[src/rtl/us_pkg.sv]
// Shared types and default timing for the ultrasonic scan scheduler.
// Latency: n/a (declarations only).
// Backpressure: n/a.
//
// Contents: scan FSM state encoding, channel-index width helper, default timing at 50 MHz.
package us_pkg;

    // Default timing constants, 50 MHz core clock
    localparam int START_CYC_DEF   = 2;        // trigger level width
    localparam int TIMEOUT_CYC_DEF = 1500000;  // 30 ms echo window
    localparam int GUARD_CYC_DEF   = 3000000;  // 60 ms acoustic settle gap

    typedef enum logic [2:0] {
        IDLE      = 3'd0,
        SELECT    = 3'd1,
        START     = 3'd2,
        WAIT_DONE = 3'd3,
        GUARD     = 3'd4
    } us_state_e;

    // Width of a channel index; never below 1 bit
    function automatic int ch_w(input int n);
        return (n > 1) ? $clog2(n) : 1;
    endfunction

    function automatic int max2(input int a, input int b);
        return (a > b) ? a : b;
    endfunction

endpackage

[src/rtl/us_rr_pick.sv]
// Round-robin channel picker: first enabled channel strictly after the last one served.
// Latency: combinational.
// Backpressure: none.
//
// Ports:
//   mask_i  channels participating in the scan
//   last_i  channel served most recently
//   next_o  channel to serve next (equals last_i when it is the only one set)
//   any_o   at least one channel is enabled
module us_rr_pick
    import us_pkg::*;
#(
    parameter int N_CH = 4,
    parameter int CH_W = ch_w(N_CH)
) (
    input  logic [N_CH-1:0] mask_i,
    input  logic [CH_W-1:0] last_i,
    output logic [CH_W-1:0] next_o,
    output logic            any_o
);

    always_comb begin
        next_o = last_i;
        any_o  = |mask_i;
        // Wrap candidate: lowest set bit overall. Iterating downwards lets the
        // lowest index win; this also covers "only last_i set" -> last_i again.
        for (int i = N_CH - 1; i >= 0; i--) begin
            if (mask_i[i]) begin
                next_o = CH_W'(i);
            end
        end
        // Preferred candidate: lowest set bit above last_i, overrides the wrap.
        for (int i = N_CH - 1; i >= 0; i--) begin
            if (mask_i[i] && (CH_W'(i) > last_i)) begin
                next_o = CH_W'(i);
            end
        end
    end

endmodule

[src/rtl/us_scan_scheduler.sv]
// Time-multiplexes N_CH ultrasonic rangers so only one pings at a time; latches near/timeout per channel.
// Latency: first meas_start 2 clk after enable rises in IDLE; result_valid 1 clk after done/timeout.
// Backpressure: none; units answer with a done pulse, a silent unit is cut off after TIMEOUT_CYC.
//
// Ports:
//   clk, reset_n      clock, synchronous active-low reset
//   enable_i          level, scanning allowed
//   ch_mask_i         channels participating (sampled once per pick)
//   meas_done_i       1-cycle done pulse per unit
//   meas_near_i       near result per unit, valid with its done pulse
//   meas_start_o      one-hot trigger level, START_CYC cycles
//   active_ch_o       channel currently served
//   busy_o            FSM not idle
//   near_flags_o      last valid near result per channel
//   tmo_flags_o       last attempt on channel timed out
//   result_valid_o    1-cycle pulse when a channel finishes
module us_scan_scheduler
    import us_pkg::*;
#(
    parameter int  N_CH        = 4,
    parameter int  START_CYC   = START_CYC_DEF,
    parameter int  TIMEOUT_CYC = TIMEOUT_CYC_DEF,
    parameter int  GUARD_CYC   = GUARD_CYC_DEF,
    localparam int CH_W        = ch_w(N_CH)
) (
    input  logic            clk,
    input  logic            reset_n,
    input  logic            enable_i,
    input  logic [N_CH-1:0] ch_mask_i,
    input  logic [N_CH-1:0] meas_done_i,
    input  logic [N_CH-1:0] meas_near_i,
    output logic [N_CH-1:0] meas_start_o,
    output logic [CH_W-1:0] active_ch_o,
    output logic            busy_o,
    output logic [N_CH-1:0] near_flags_o,
    output logic [N_CH-1:0] tmo_flags_o,
    output logic            result_valid_o
);

    // One counter shared by START, WAIT_DONE and GUARD; START_CYC is folded in
    // so an unusually long trigger width can never overflow it.
    localparam int CNT_W = $clog2(max2(max2(TIMEOUT_CYC, GUARD_CYC), START_CYC) + 1);

    localparam logic [CNT_W-1:0] START_LAST = CNT_W'(START_CYC - 1);
    localparam logic [CNT_W-1:0] TMO_LAST   = CNT_W'(TIMEOUT_CYC - 1);
    localparam logic [CNT_W-1:0] GUARD_LAST = CNT_W'(GUARD_CYC - 1);
    localparam logic [CH_W-1:0]  LAST_RST   = CH_W'(N_CH - 1);

    us_state_e         state_q, state_d;
    logic [CNT_W-1:0]  cnt_q, cnt_d;
    logic [CH_W-1:0]   active_ch_q, active_ch_d;
    logic [CH_W-1:0]   last_ch_q, last_ch_d;
    logic [N_CH-1:0]   near_q, near_d;
    logic [N_CH-1:0]   tmo_q, tmo_d;
    logic              rv_q, rv_d;

    logic [CH_W-1:0]   pick_ch;
    logic              pick_any;
    logic              act_done;
    logic              scan_ok;

    us_rr_pick #(
        .N_CH (N_CH),
        .CH_W (CH_W)
    ) u_pick (
        .mask_i (ch_mask_i),
        .last_i (last_ch_q),
        .next_o (pick_ch),
        .any_o  (pick_any)
    );

    // Only the served unit's done pulse counts; others are ignored everywhere.
    assign act_done = meas_done_i[active_ch_q];
    assign scan_ok  = enable_i && (|ch_mask_i);

    always_comb begin
        state_d     = state_q;
        cnt_d       = cnt_q + CNT_W'(1);
        active_ch_d = active_ch_q;
        last_ch_d   = last_ch_q;
        near_d      = near_q;
        tmo_d       = tmo_q;
        rv_d        = 1'b0;

        case (state_q)
            IDLE: begin
                cnt_d = '0;
                if (scan_ok) begin
                    state_d = SELECT;
                end
            end

            SELECT: begin
                cnt_d = '0;
                // Mask may have cleared in the one cycle since GUARD checked it.
                if (pick_any) begin
                    state_d     = START;
                    active_ch_d = pick_ch;
                    last_ch_d   = pick_ch;
                end else begin
                    state_d = IDLE;
                end
            end

            START: begin
                // Done pulses here are deliberately ignored: a real echo cannot
                // end before the trigger does.
                if (cnt_q == START_LAST) begin
                    state_d = WAIT_DONE;
                    cnt_d   = '0;
                end
            end

            WAIT_DONE: begin
                // Done is tested first so a done on the final cycle beats timeout.
                if (act_done) begin
                    near_d[active_ch_q] = meas_near_i[active_ch_q];
                    tmo_d[active_ch_q]  = 1'b0;
                    rv_d                = 1'b1;
                    state_d             = GUARD;
                    cnt_d               = '0;
                end else if (cnt_q == TMO_LAST) begin
                    tmo_d[active_ch_q] = 1'b1;
                    rv_d               = 1'b1;
                    state_d            = GUARD;
                    cnt_d              = '0;
                end
            end

            GUARD: begin
                // Enable/mask only take effect here, so a running measurement
                // and its guard gap always finish.
                if (cnt_q == GUARD_LAST) begin
                    cnt_d   = '0;
                    state_d = scan_ok ? SELECT : IDLE;
                end
            end

            default: begin
                state_d = IDLE;
                cnt_d   = '0;
            end
        endcase
    end

    always_ff @(posedge clk) begin
        if (!reset_n) begin
            state_q     <= IDLE;
            cnt_q       <= '0;
            active_ch_q <= '0;
            last_ch_q   <= LAST_RST;  // first pick lands on ch0
            near_q      <= '0;
            tmo_q       <= '0;
            rv_q        <= 1'b0;
        end else begin
            state_q     <= state_d;
            cnt_q       <= cnt_d;
            active_ch_q <= active_ch_d;
            last_ch_q   <= last_ch_d;
            near_q      <= near_d;
            tmo_q       <= tmo_d;
            rv_q        <= rv_d;
        end
    end

    // Trigger decoded from registered state so it drops on the same edge that
    // leaves START (including a reset edge).
    always_comb begin
        meas_start_o = '0;
        if (state_q == START) begin
            meas_start_o[active_ch_q] = 1'b1;
        end
    end

    assign active_ch_o    = active_ch_q;
    assign busy_o         = (state_q != IDLE);
    assign near_flags_o   = near_q;
    assign tmo_flags_o    = tmo_q;
    assign result_valid_o = rv_q;

endmodule

[config.mk]
export PLATFORM = asap7
export DESIGN_NAME = us_scan_scheduler
export DESIGN_NICKNAME = d
export VERILOG_FILES = /design/src/rtl/us_pkg.sv /design/src/rtl/us_rr_pick.sv /design/src/rtl/us_scan_scheduler.sv
export SDC_FILE = /design/constraint.sdc
export NUM_CORES = 1
export LEC_CHECK = 0
export ABC_AREA = 1
export BUFFER_PORTS_ARGS = -buffer_cell BUFx2_ASAP7_75t_R
export CAP_MARGIN = 20
export CORE_MARGIN = 1
export CORE_UTILIZATION = 50
export CORNER = TC
export CTS_BUF_LIST = BUFx4_ASAP7_75t_R BUFx8_ASAP7_75t_R
export CTS_CLUSTER_SIZE = 24
export DETAILED_ROUTE_END_ITERATION = 10
export PLACE_DENSITY_LB_ADDON = 0.3
export SETUP_SLACK_MARGIN = 30.0
export SYNTH_ARGS = -nofsm -noshare
export SYNTH_HDL_FRONTEND = slang
export SYNTH_SLANG_ARGS = --single-unit
[constraint.sdc]
# times in ps, capacitances in fF
create_clock -name clk -period 311 [get_ports clk]
set_input_delay 31.1 -clock clk [delete_from_list [all_inputs] [get_ports clk]]
set_output_delay 31.1 -clock clk [all_outputs]
set_load 10 [all_outputs]
==> summary by stage, run 1 <==
Status
The flow ran to the end, and the final reports show no timing, DRC or antenna violations.

Power
The power share of the clock group is between 20 and 30%. Of the total power, combinational logic draws about a quarter. Of the total power, the share spent switching nets is approximately 30%.

The part of the power in registers is a little under half. The power density over the cells is 7650 mW/mm^2. Summed over all cells, the static leakage comes to roughly 0.044 uW. The peak supply drop is 0.00206 V. The switching power is 103 uW.

The internal portion of the total power is 232 uW.

Route
The routed wire length per instance is 1.41 microns. In this run, the number of DRC markers left after iteration 0 of detailed routing was 34. In the routed layout, each cell is associated on average with a via count of 5.78. The DRC violations left is 0. The post-detailed-route count of antenna-violating nets is 0.

The total number of vias is approximately 2,500. The detailed-routing iteration count for the pre-antenna-repair pass is 2. The aggregate routed wire length is 606 microns.

Critical path
The element type at the critical path start is a flop. Data on the critical path is required at its endpoint by roughly 360 ps. The minimum setup slack among reg-to-reg paths is between 20 and 25 ps. The type of the setup path with the least slack is flop to flop. For the worst setup path, the data arrival time is about 330 ps.

The critical path crosses 12 cells after its start point. The logic depth of the worst register-to-register path is 12. STA classifies the critical path endpoint as a flop. For this design, the slowest cell found on the critical path is DFFHQNx1_ASAP7_75t_R. The cell family with the largest share of critical-path delay is simple AND/OR/NAND/NOR gates. The count of buffering cells on the critical path with inverters included is 4. In this design, the critical path's most frequently occurring cell is NOR2x1_ASAP7_75t_R.

In this run the worst path has a maximum fanout of 6. Traced cell by cell, the critical path runs through BUFx6f -> INVx8 -> NAND2x2 -> NOR2x1 -> NOR2x1 -> NAND2x1 -> OAI21x1 -> NOR2x2 -> INVx2 -> AOI21x1 -> BUFx10 -> AND3x4. For this run, the slowest stage of the critical path takes roughly 56 ps.

Global routing
Entering global routing, the biggest net connects 13 pins. The total global-route track usage is 7.22%. Global routing finished with a remaining overflow of 0. The first global-routing pass estimated around 1000 microns of wire. The via count of the first global-routing pass is ~2,500.

Clock tree
The later pin in the worst-skew pair is clocked with a latency of 56 ps. After clock tree synthesis, the clock-pin slew on the worst setup and hold paths is 23 ps. TritonCTS built the clock tree. The clock buffer count from CTS is 5.

Counting every sink on the clock net gives 38. The root buffer cell is BUFx4_ASAP7_75t_R. The number of levels in the clock H-tree is 2. The buffer depth of the longest clock path is 2.

Synth
The synthesized area per cell is approximately 0.12 sq um. Ranked by total cell area, the synthesized netlist is headed by DFFHQNx1_ASAP7_75t_R, NAND2x1_ASAP7_75t_R, NOR2x1_ASAP7_75t_R. The basic-gate share of the synthesized area counting and, or, nand and nor cells is 43.1%. After synthesis, the largest area contributor takes up 30.4% of total cell area. The register area share after synthesis is 30.4%. By area, the combinational part of the netlist is dominated by simple AND/OR/NAND/NOR gates. The synthesized-area fraction occupied by adder cells is 0%. The synthesized netlist devotes 13.9% of its cell area to compound gates.

Synthesis handed over a netlist of around 300 instances. The number of storage elements in the synthesis netlist is 38. The synthesized netlist devotes 3.96% of its cell area to XOR and XNOR gates. The synthesized netlist occupies a cell area of 36.4 sq um. The synthesized design spends more area on one cell type than any other, namely DFFHQNx1_ASAP7_75t_R. When the netlist entered floorplanning its net count stood at about 320. For this run, the number of Yosys warnings is 1.

Counting distinct cell types in the post-synthesis netlist gives 31.

Floorplan
Once the floorplan was initialized, standard cells occupied 51.3% of the core. The die is around 11 microns tall. The die covers about 110 sq um. The row count is 31. The floorplan step defined a core boundary enclosing 71.0 sq um.

The number of top-level design ports is 31. In this run the horizontal extent of the chip is 10.5 microns.

Timing
Setup repair after global routing could not meet its margin everywhere. The pin slew with the least headroom to its limit is ~70 ps. The maximum operating frequency is 3470 MHz. The headroom to the max-slew limit is 77.8%. The ratio of final minimum period to clock period is around 93%.

For the finished layout, the period the worst path requires is 289 ps. After routing, the total negative slack on setup checks comes to 0 ps. The final setup skew is 3.36 ps.

The final number of max-transition violations is 0. The count of final setup violators is 0. The number of hold violations in the final report is 0.

Layout
The area taken by flip-flops and latches is 11.1 sq um. The area overhead of the layout relative to synthesis is 20.5%. Once layout is complete, the utilization of the core stands at 61.8%. 0 antenna diodes ended up in the layout. The multi-input combinational cells in the finished layout cover a total of 22.4 sq um. The design area is 43.9 sq um. The share of final-layout standard cells stronger than drive strength 1 is 36.6%. The number of cells in the finished layout apart from fillers is 431. The layout filler cell count is 394. The final layout net count is between 300 and 400.

Min path
The kind of path behind the tightest hold check is input port to flop. Counting instances, the worst hold path has a depth of 2.

Place
At the end of routability-driven placement, the weighted congestion stood at 0.531. After detailed placement, the design holds a cell count of 403. The half-perimeter wire length after detailed placement is 472 microns. In this run the tool buffered the top-level ports with 30 buffer cells. In this run the cell area measured after placement is 40.8 sq um.

Run
The number of violations of the max-capacitance limit is 0.
[cells in the mapped netlist]
master                number
INVx1_ASAP7_75t_R         50
NAND2x1_ASAP7_75t_R       47
NOR2x1_ASAP7_75t_R        39
DFFHQNx1_ASAP7_75t_R      38
AND2x2_ASAP7_75t_R        17
AND3x1_ASAP7_75t_R        17
OAI21x1_ASAP7_75t_R       13
AO21x1_ASAP7_75t_R        12
AND3x4_ASAP7_75t_R        10
OA21x2_ASAP7_75t_R        10
XOR2x2_ASAP7_75t_R         8
AOI21x1_ASAP7_75t_R        7
NAND3x1_ASAP7_75t_R        6
NOR3x1_ASAP7_75t_R         4
INVx2_ASAP7_75t_R          3
NOR2x2_ASAP7_75t_R         3
OR2x2_ASAP7_75t_R          3
OR3x1_ASAP7_75t_R          3
AND4x1_ASAP7_75t_R         2
BUFx2_ASAP7_75t_R          2
BUFx6f_ASAP7_75t_R         2
NAND2x2_ASAP7_75t_R        2
AO221x1_ASAP7_75t_R        1
AO31x2_ASAP7_75t_R         1
AOI22x1_ASAP7_75t_R        1
BUFx3_ASAP7_75t_R          1
INVx5_ASAP7_75t_R          1
INVx8_ASAP7_75t_R          1
OA211x2_ASAP7_75t_R        1
OR4x1_ASAP7_75t_R          1
XNOR2x2_ASAP7_75t_R        1
[layer usage]
layer	routed length, microns	track usage (%)	vias to the layer above	part of all wire, %
M4	38	1.98	15	6.3
M1	-	-	1079	-
M3	310	15.6	86	51
M2	242	15.2	1313	40
M5	15	1.99	0	2.5
M7	0	0	-	0
M6	0	0	0	0
[metrics by stage]
step	power (uW)	hold WS [ps]	setup WS (ps)
CTS	336	10.3	24.2
global route	345	9.87	10.9
floorplan	225	41.1	26.7
finish	336	10.1	22.4
detailed placement	239	64.7	7.30
global placement	239	64.6	11.4
[flip-flops by register name (all words and copies together) (netlist names)]
signal	flops
last_ch_q	2
tmo_flags_o	4
result_valid_o	1
near_flags_o	4
active_ch_o	2
state_q	3
cnt_q	22
[placed cells by master (no fill, tap or decap), types with 2 or more instances in the layout]
cell type and count:
AND2x2_ASAP7_75t_R 17, AND3x1_ASAP7_75t_R 16, AND3x4_ASAP7_75t_R 10, AND4x1_ASAP7_75t_R 2, AO21x1_ASAP7_75t_R 12, AOI21x1_ASAP7_75t_R 7
BUFx2_ASAP7_75t_R 27, BUFx3_ASAP7_75t_R 28, BUFx4_ASAP7_75t_R 6, BUFx6f_ASAP7_75t_R 3, DFFHQNx1_ASAP7_75t_R 37, INVx1_ASAP7_75t_R 48
INVx2_ASAP7_75t_R 5, NAND2x1_ASAP7_75t_R 44, NAND2x2_ASAP7_75t_R 5, NAND3x1_ASAP7_75t_R 6, NOR2x1_ASAP7_75t_R 39, NOR2x2_ASAP7_75t_R 3
NOR3x1_ASAP7_75t_R 4, OA21x2_ASAP7_75t_R 10, OAI21x1_ASAP7_75t_R 13, OR2x2_ASAP7_75t_R 3, OR3x1_ASAP7_75t_R 3, XOR2x2_ASAP7_75t_R 8
[final timing paths]
check	from	endpoint
worst max-delay path	active_ch_o[0]	cnt_q[10]
worst min-delay path	reset_n	tmo_flags_o[2]
worst max register to register	active_ch_o[0]	cnt_q[10]
worst min register to register	tmo_flags_o[2]	tmo_flags_o[2]
[worst register-to-register path: stages (launching register included)]
cell	delay [ps]
DFFHQNx1_ASAP7_75t_R	56
BUFx6f_ASAP7_75t_R	26
INVx8_ASAP7_75t_R	11
NAND2x2_ASAP7_75t_R	10
NOR2x1_ASAP7_75t_R	14
NOR2x1_ASAP7_75t_R	12
NAND2x1_ASAP7_75t_R	19
OAI21x1_ASAP7_75t_R	21
NOR2x2_ASAP7_75t_R	15
INVx2_ASAP7_75t_R	9
AOI21x1_ASAP7_75t_R	25
BUFx10_ASAP7_75t_R	33
AND3x4_ASAP7_75t_R	27
[power groups by stage]
stage	logic, uW	clock network [uW]	registers (uW)
final	85.8	93.3	157
after global routing	89.7	98.3	157
after CTS	84.7	95.1	156
after detailed placement	76.7	0	163
after global placement	76.3	0	162
after floorplan	63.1	0	162
[repair_timing]
action                     CTS  global route
setup endpoints to repair   27            31
gates resized for setup     11             4
setup buffers               17             1
hold buffers                 0             0
pin swaps                    8             0
cloned                       2             0
[kinds of logic after synthesis]
| group | after synthesis |
|---|---|
| AOI/OAI and AO/OA | 46 |
| xor gates and xnor gates | 9 |
| buffers and inverters | 60 |
| DFF | 38 |
| and+or+nand+nor | 154 |
[final cells by class]
| type | instances | area share (%) |
|---|---|---|
| Multi-Input combinational cell | 209 | 51.0 |
| Sequential cell | 38 | 25.3 |
| Timing Repair Buffer | 59 | 11.5 |
| Inverter | 55 | 6.08 |
| Tap cell | 62 | 4.12 |
| Clock buffer | 7 | 1.80 |
| Clock inverter | 1 | 0.133 |
(Power assumes the default switching activity.)
==> run 2: changes to the inputs <==
--- a/config.mk
+++ b/config.mk
@@ -5,7 +5,6 @@
 export SDC_FILE = /design/constraint.sdc
 export NUM_CORES = 1
 export LEC_CHECK = 0
-export ABC_AREA = 1
 export BUFFER_PORTS_ARGS = -buffer_cell BUFx2_ASAP7_75t_R
 export CAP_MARGIN = 20
 export CORE_MARGIN = 1
==> run 2 against run 1 <==
Global-route usage down 0.15 points. Total power rose by 1.3%. Clock skew is 0.086 ps higher. Utilization grew 1.8 points. Wire length shrank 11%. Critical path type unchanged. Non-clock buffer count increased by 7. Cell count fell by 19%. Setup slack worse by 16 ps. Clock power is essentially flat. Critical endpoint is now cnt_q[19].
==> summary by stage, run 2 <==
Critical path
The kind of capture point of the worst setup path is a flop. STA classifies the critical path startpoint as a flop. STA puts the critical path data required time at 363 ps. The startpoint identified for the worst register-to-register timing path is cnt_q[0]. The critical path is of the flop to flop type.

The number of cells on the worst reg-to-reg path is 6. The biggest fanout along the worst timing path is 6. The endpoint identified for the worst register-to-register timing path is cnt_q[19].

The minimum setup slack among reg-to-reg paths is ~6.5 ps. Data arrives at the worst endpoint at 357 ps.

Synth
The total standard cell area after synthesis is 29.9 sq um. The most used flip-flop cell after synthesis is DFFHQNx1_ASAP7_75t_R. By area the synthesized netlist is led by DFFHQNx1_ASAP7_75t_R, AND3x1_ASAP7_75t_R, NAND2x1_ASAP7_75t_R. The number of library cell types mapped by synthesis is 32. Sequential elements use 37.1% of the synthesized area. Counting every net in the synthesized netlist gives 247.

The synthesized netlist devotes 16.9% of its cell area to compound gates. By count the netlist is led by DFFHQNx1_ASAP7_75t_R, INVx1_ASAP7_75t_R, AND3x1_ASAP7_75t_R. The basic-gate share of the synthesized area counting and, or, nand and nor cells is 34.7%.

The share of flip-flops with an asynchronous set or reset is 0%. Synthesis handed over a netlist of 232 instances. The synthesized area per cell is around 0.13 sq um. The synthesis warning total is 1.

The most frequently used cell type in the post-synthesis netlist is DFFHQNx1_ASAP7_75t_R. The number of storage elements in the synthesis netlist is 38. After Yosys synthesis, full adders, half adders and majority gates account for 0% of the synthesized area. Of all cell types, the one taking the most synthesized area is DFFHQNx1_ASAP7_75t_R.

The dominant combinational cell family by area after synthesis is simple AND/OR/NAND/NOR gates. The synthesized netlist devotes 3.75% of its cell area to XOR and XNOR gates. The synthesized design devotes to its leading area cell type 37.1% of total area.

Min path
The path with the worst hold slack has its endpoint at state_q[0]. The worst hold path was traced through 4 stages. The kind of path behind the tightest hold check is input port to flop.

In this run the most critical hold path is launched from enable_i.

Layout
In the final design database the tool counted 307 nets. 0 antenna diodes ended up in the layout. The area growth from synthesis to layout is 23.4%. The register with the most flip-flops in the layout has 22 of them. The filler cells instantiated in the layout total 323. Of the cells placed in the final design, the portion with a size suffix greater than 1 is 42.3%. The top cell types in the final layout, fill and taps aside, are DFFHQNx1_ASAP7_75t_R, BUFx3_ASAP7_75t_R, BUFx2_ASAP7_75t_R, INVx1_ASAP7_75t_R, AND3x1_ASAP7_75t_R. Ranked by flip-flop count, first place goes to cnt_q. The most common library cell in the layout ignoring fill and taps is DFFHQNx1_ASAP7_75t_R.

Floorplan
The x dimension of the die is 9.73 microns. The placeable core area is between 50 and 60 sq um. The initialized floorplan defines 28 standard-cell rows. The die is 9.73 microns tall.

The area enclosed by the die boundary is between 90 and 100 sq um. The initial cell density of the core is 51.6%. 31 I/O pins were placed.

Place
Buffers placed on the I/O ports in this run total 30. The half-perimeter wire length after detailed placement is 400 microns. At the end of routability-driven placement, the weighted congestion stood at 0.509.

Timing
The ratio of final minimum period to clock period is between 90% and 100%. Setup violations remaining at the end of the flow were counted as 0. The final number of max-transition violations came to 0. Setup repair after global routing could not meet its margin everywhere. The setup TNS is 0 ps. At the pin with the least slew margin, the transition time is between 100 and 150 ps. Clock skew on the completed layout was measured at 3.44 ps.

Static timing analysis puts the maximum clock frequency at 3280 MHz. The number of hold violations in the final report was 0. The headroom to the max-slew limit is between 50 and 60%.

The worst path needs between 300 and 400 ps of the cycle, external delays included.

Global routing
After global routing the overflow that remains totals 0. In the global route stage, overall resource usage came out at 7.07%. The via count of the first global-routing pass is 2,139. Entering global routing, the biggest net connects 41 pins. The global-route wire length before repair is 902 microns.

Clock tree
The clock network latency to the later pin of the worst-skew pair is 56 ps. After clock tree synthesis, the clock-pin slew on the worst setup and hold paths is 23 ps. The buffer depth of the longest clock path is 2.

TritonCTS built the clock tree. The H-tree was split into 2 levels. Clock tree synthesis inserted a total of 5 buffers. The clock drives 38 sinks. The tree is rooted in a BUFx4_ASAP7_75t_R.

Power
The peak supply drop is 0.00207 V. For this design the static power due to leakage is 0.0382 uW. Cell internal power was estimated by the tool at 236 uW. In this run the power density over the cells is around 9000 mW/mm^2.

Net switching is 30.6% of the power. The part of the power in registers is 46.7%. The post-route total power is 340 uW.

The combinational group share of total power is 25.8%. The analysis attributes to net switching a power of 104 uW. In this run, the clock network consumes between 20% and 30% of the power.

Status
The flow ran to the end, and the final reports show no timing, DRC or antenna violations.

Route
Wires add up to 539 microns. The M2 layer wirelength in the final routing is 226 microns. The post-detailed-route count of antenna-violating nets is 0.

The sum of M3 wire segment lengths after detailed routing is roughly 260 microns. The DRC violations left is 0. The detail-routed via count per cell is ~6.7. The top layer used by detailed routing is M5.

The number of DRC violations after detailed-routing iteration 0 is 43. Before antenna repair, the detailed router went through 3 iterations. The total number of vias is ~2,300. The routed wire length per instance is 1.54 microns.

The routed length on M4 is 34 microns.

Run
The number of violations of the max-capacitance limit is 0.
run 2: cell count changes after synthesis, sizes merged, moves of 12 or more:
cell / before / now
NOR2: 42 / 5
NAND2: 49 / 18
INV: 55 / 25
AND4: 2 / 19
OR4: 1 / 15
AND2: 17 / 4
OA211: 1 / 13
run 2: metrics by stage:
stage               hold slack, ps  instances  instance area [sq um]  utilization [%]  worst slack (ps)
detailed placement            71.4        328                   34.6             59.7             -24.6
floorplan                     34.4        232                   29.9                -             -43.8
finish                        20.9        349                   36.9             63.6              6.47
global placement              69.6        328                   34.6             59.7             -20.7
CTS                           19.7        346                   36.5             63.0              9.21
global route                  20.9        349                   36.9             63.6             0.355
run 2: cells by family (layout without fill, tap and decap cells):
family	Yosys count	count (layout)
AO/OA/AOI/OAI	42	42
AND/OR/NAND/NOR	107	107
XOR/XNOR	7	7
buffers and inverters	38	99
flip-flops	38	38
run 2: worst max path at each step:
stage | depth (start not counted) | from | endpoint
floorplan | 7 | cnt_q[0] | cnt_q[18]
global placement | 5 | cnt_q[4] | cnt_q[18]
detailed placement | 5 | cnt_q[4] | cnt_q[18]
CTS | 6 | cnt_q[0] | cnt_q[6]
global route | 6 | cnt_q[3] | cnt_q[6]
finish | 6 | cnt_q[0] | cnt_q[19]
run 2: final cells by class:
cell class	instances	area (sq um)	area share, %
flip-flops and latches	38	11.1	30.1
multi-input cells	156	16.6	44.9
inverters	25	1.12	3.04
well taps	56	1.63	4.43
clock inverters	1	0.0583	0.158
repair buffers	66	5.63	15.3
clock buffers	7	0.787	2.13
run 2: routing by layer:
layer  vias up  global-route usage (%)
M1         963                       -
M2        1245                    16.7
M6           0                       0
M3         108                    13.1
M7           -                       0
M4          26                    1.73
M5           0                    2.99
run 2: worst max-delay path, stage by stage, from the launching register on:
cell and delay, ps:
DFFHQNx1_ASAP7_75t_R 56, OR5x1_ASAP7_75t_R 58, OR5x1_ASAP7_75t_R 50, OA221x2_ASAP7_75t_R 42
AO221x2_ASAP7_75t_R 49, BUFx3_ASAP7_75t_R 28, AND4x2_ASAP7_75t_R 18
run 2: power by group through the flow:
stage / clock network (uW) / logic [uW] / registers (uW)
after floorplan: 0 / 68.5 / 165
after global placement: 0 / 81.3 / 167
after detailed placement: 0 / 81.5 / 167
after CTS: 93.9 / 86.7 / 159
after global routing: 99.0 / 91.7 / 159
final: 93.4 / 87.8 / 159
run 2: repair_timing:
action	4_1_cts	5_1_grt
setup endpoints to repair	33	33
resized for setup	5	5
setup buffers	10	3
pin swaps	6	5
hold buffers	0	0
==> run 3: changes to the inputs <==
==> constraint.sdc (replaced) <==
# times in ps, capacitances in fF
create_clock -name clk -period 311 [get_ports clk]
set_input_delay 46.65 -clock clk [delete_from_list [all_inputs] [get_ports clk]]
set_output_delay 46.65 -clock clk [all_outputs]
set_load 10 [all_outputs]
==> run 3 against run 2 <==
Global-route usage rose by 0.22 points. Register-to-register slack worse by 7 ps. Highest routed layer unchanged. Largest power group unchanged. The flow now finishes with violations (setup timing). Non-clock buffer count is 2 higher. Sequential share of layout area fell by 0.22 points.
==> summary by stage, run 3 (synthesis gave the netlist of run 2 again) <==
Status
The flow ran to the end, but the final reports show violations. The final reports fail on setup timing.

Global routing
Entering global routing, the biggest net connects between 40 and 50 pins. The M4 track utilization from global routing is under 10%. The global-route wire length before repair is a little over 900 microns. The via count of the first global-routing pass is approximately 2,200.

In the global route stage, overall resource usage came out at 7.30%. The overflow left after global routing is 0. The M2 usage is 16.6%. The M3 layer usage reported by global route is 13.9%. In this run the most used layer during global routing was M2.

Layout
The sequential cells in the finished layout cover a total of 11.1 sq um. Cells with a size suffix above 1 make up a little over two fifths of the layout. Leaving out fill and tap cells, the most frequent cells in the layout are BUFx3_ASAP7_75t_R, DFFHQNx1_ASAP7_75t_R, BUFx2_ASAP7_75t_R, INVx1_ASAP7_75t_R. The layout filler cell count is about 320.

The final standard cell utilization of the core is 64.1%. The number of cells in the finished layout apart from fillers is 351. The number of antenna diodes in the final layout is 0. The register with the most flip-flops in the final layout is cnt_q. The flip-flop count of the largest register, all copies and words added is 22.

The final layout net count is 309. From synthesis to final layout, the design area changed by 24.3%. In the final layout, the multi-input gates occupy around 17 sq um. The design area is between 30 and 40 sq um. The library cell used most frequently in the layout, excluding fill and tap cells, is BUFx3_ASAP7_75t_R.

Floorplan
31 I/O pins were placed. Row generation in the floorplan step produced 28 rows. The placeable core area is between 50 and 60 sq um.

The die outline height is between 9 and 10 microns. The area enclosed by the die boundary is 94.7 sq um. The die is 9.73 microns wide. The initial cell density of the core is just over 50%.

Place
The wire-length estimate of the detail-placed layout is 398 microns. During placement, the flow inserted port buffers numbering 30. Routability-driven placement finished with a final weighted congestion of just over 0.5.

The cell count after placement is 327. The area after detailed placement is 34.5 sq um.

Timing
In the finished design, the share of the clock period the worst path needs comes to 100%. At the pin with the least slew margin, the transition time is 146 ps. The count of final setup violators is 1. Setup repair after global routing could not meet its margin everywhere. After layout, the minimum clock period comes to 311 ps. The number of hold violations in the final report came to 0.

The maximum operating frequency is 3210 MHz. The final number of max-transition violations is 0. The headroom to the max-slew limit is 54.5%.

The setup TNS is -0.217 ps. In the post-route analysis, the smallest setup slack over all paths is -0.217 ps. The final setup skew is 2.93 ps.

Route
The detailed-routing iteration count for the pre-antenna-repair pass is 3. The aggregate routed wire length is 557 microns. In this run the remaining antenna-violating nets after routing total 0. After detailed routing, the wire length on M2 is 234 microns. The routed wire length per instance is about 1.6 microns. In the detailed route, the total length drawn on M4 is roughly 32 microns.

The number of DRC violations after detailed-routing iteration 0 is 53. The routed layout has 2,368 vias. For this run, design rule violations remaining after detail routing come to 0. The sum of M3 wire segment lengths after detailed routing is 263 microns.

Dividing the detail-routed via count by the number of cells gives 6.75.

Critical path
The element type at the critical path start is a flop. STA classifies the critical path endpoint as a flop. The worst register-to-register path ends at cnt_q[8]. The arrival time at the worst endpoint is 363 ps.

The startpoint identified for the worst register-to-register timing path is cnt_q[4]. The capture point of the worst path is cnt_q[8]. The critical path is of the flop to flop type.

The logic depth of the worst register-to-register path is 6. The biggest fanout along the worst timing path is 10. The endpoint required time on the critical path is 363 ps.

The minimum setup slack among reg-to-reg paths is -0.2 ps. The critical path launch point is cnt_q[4].

Power
The peak supply drop is 0.00260 V. In this run, the combinational gates consume 27.0% of the power. The clock network burns between 20 and 30% of the power. The internal power of the cells is ~240 uW. Of the total power, registers draw between 40% and 50%. Summed over all cells, the static leakage comes to ~0.039 uW. Dividing total power by cell area gives a power density of 9310 mW/mm^2.

The analysis attributes to net switching a power of 106 uW. The net switching fraction of the power is 30.8%.

Clock tree
The clock-pin transition on the worst setup and hold timing paths is 22 ps. The root buffer cell is BUFx4_ASAP7_75t_R. The H-tree was split into 2 levels.

The number of buffers inserted for hold repair after clock tree synthesis is 0. The clock network latency to the later pin of the worst-skew pair is roughly 56 ps. The clock passes through at most 2 buffers. TritonCTS built the clock tree. In this run, CTS created clock tree buffers numbering 5.

The number of clock sinks is 38.

Min path
The kind of path behind the tightest hold check is input port to flop.

Run
Max-cap violations in this run came to 0.
-- run 3: critical path, cell delays in order, from the launching register on --
cell                  delay (ps)
DFFHQNx1_ASAP7_75t_R          56
OR5x1_ASAP7_75t_R             59
OR5x1_ASAP7_75t_R             55
OA221x2_ASAP7_75t_R           41
AO221x2_ASAP7_75t_R           49
BUFx6f_ASAP7_75t_R            27
AND4x1_ASAP7_75t_R            18
-- run 3: metrics by stage --
| step | power (uW) | setup slack, ps | hold WS (ps) |
|---|---|---|---|
| floorplan | 233 | -43.8 | 50.0 |
| global placement | 247 | -21.0 | 69.5 |
| detailed placement | 248 | -26.3 | 70.9 |
| CTS | 343 | -2.22 | 35.9 |
| global route | 355 | -7.88 | 37.8 |
| finish | 346 | -0.217 | 36.2 |
-- run 3: power groups by stage --
| stage | registers, uW | clock network (uW) | logic [uW] |
|---|---|---|---|
| floorplan | 165 | 0 | 68.5 |
| global placement | 167 | 0 | 80.4 |
| detailed placement | 167 | 0 | 80.8 |
| CTS | 158 | 94.5 | 90.7 |
| global route | 158 | 99.4 | 97.4 |
| finish | 158 | 94.7 | 93.5 |
-- run 3: final cells by class --
cell class                 instances  share of cell area (%)
inverter                          25                    2.98
clock buffer                       7                    2.12
multi-input combinational        156                    44.9
tap                               56                    4.39
timing repair buffer              68                    15.6
sequential                        38                    29.9
clock inverter                     1                   0.157
-- run 3: layer usage --
layer / part of all wire (%) / up-vias
M6: 0 / 0
M4: 5.7 / 27
M7: 0 / -
M1: - / 967
M5: 4.7 / 0
M2: 42 / 1260
M3: 47 / 114
-- run 3: worst min path at each step --
stage,start,endpoint,slack (ps),depth (start not counted)
after floorplan,reset_n,result_valid_o,50,1
after global placement,cnt_q[4],cnt_q[4],70,2
after detailed placement,cnt_q[4],cnt_q[4],71,2
after CTS,enable_i,state_q[0],36,4
after global routing,enable_i,state_q[0],38,4
final,enable_i,state_q[0],36,4
-- run 3: what timing repair did --
item,CTS,global route
endpoints found under the setup margin,34,33
setup buffers,10,6
gates resized for setup,9,2
pin swaps,13,6
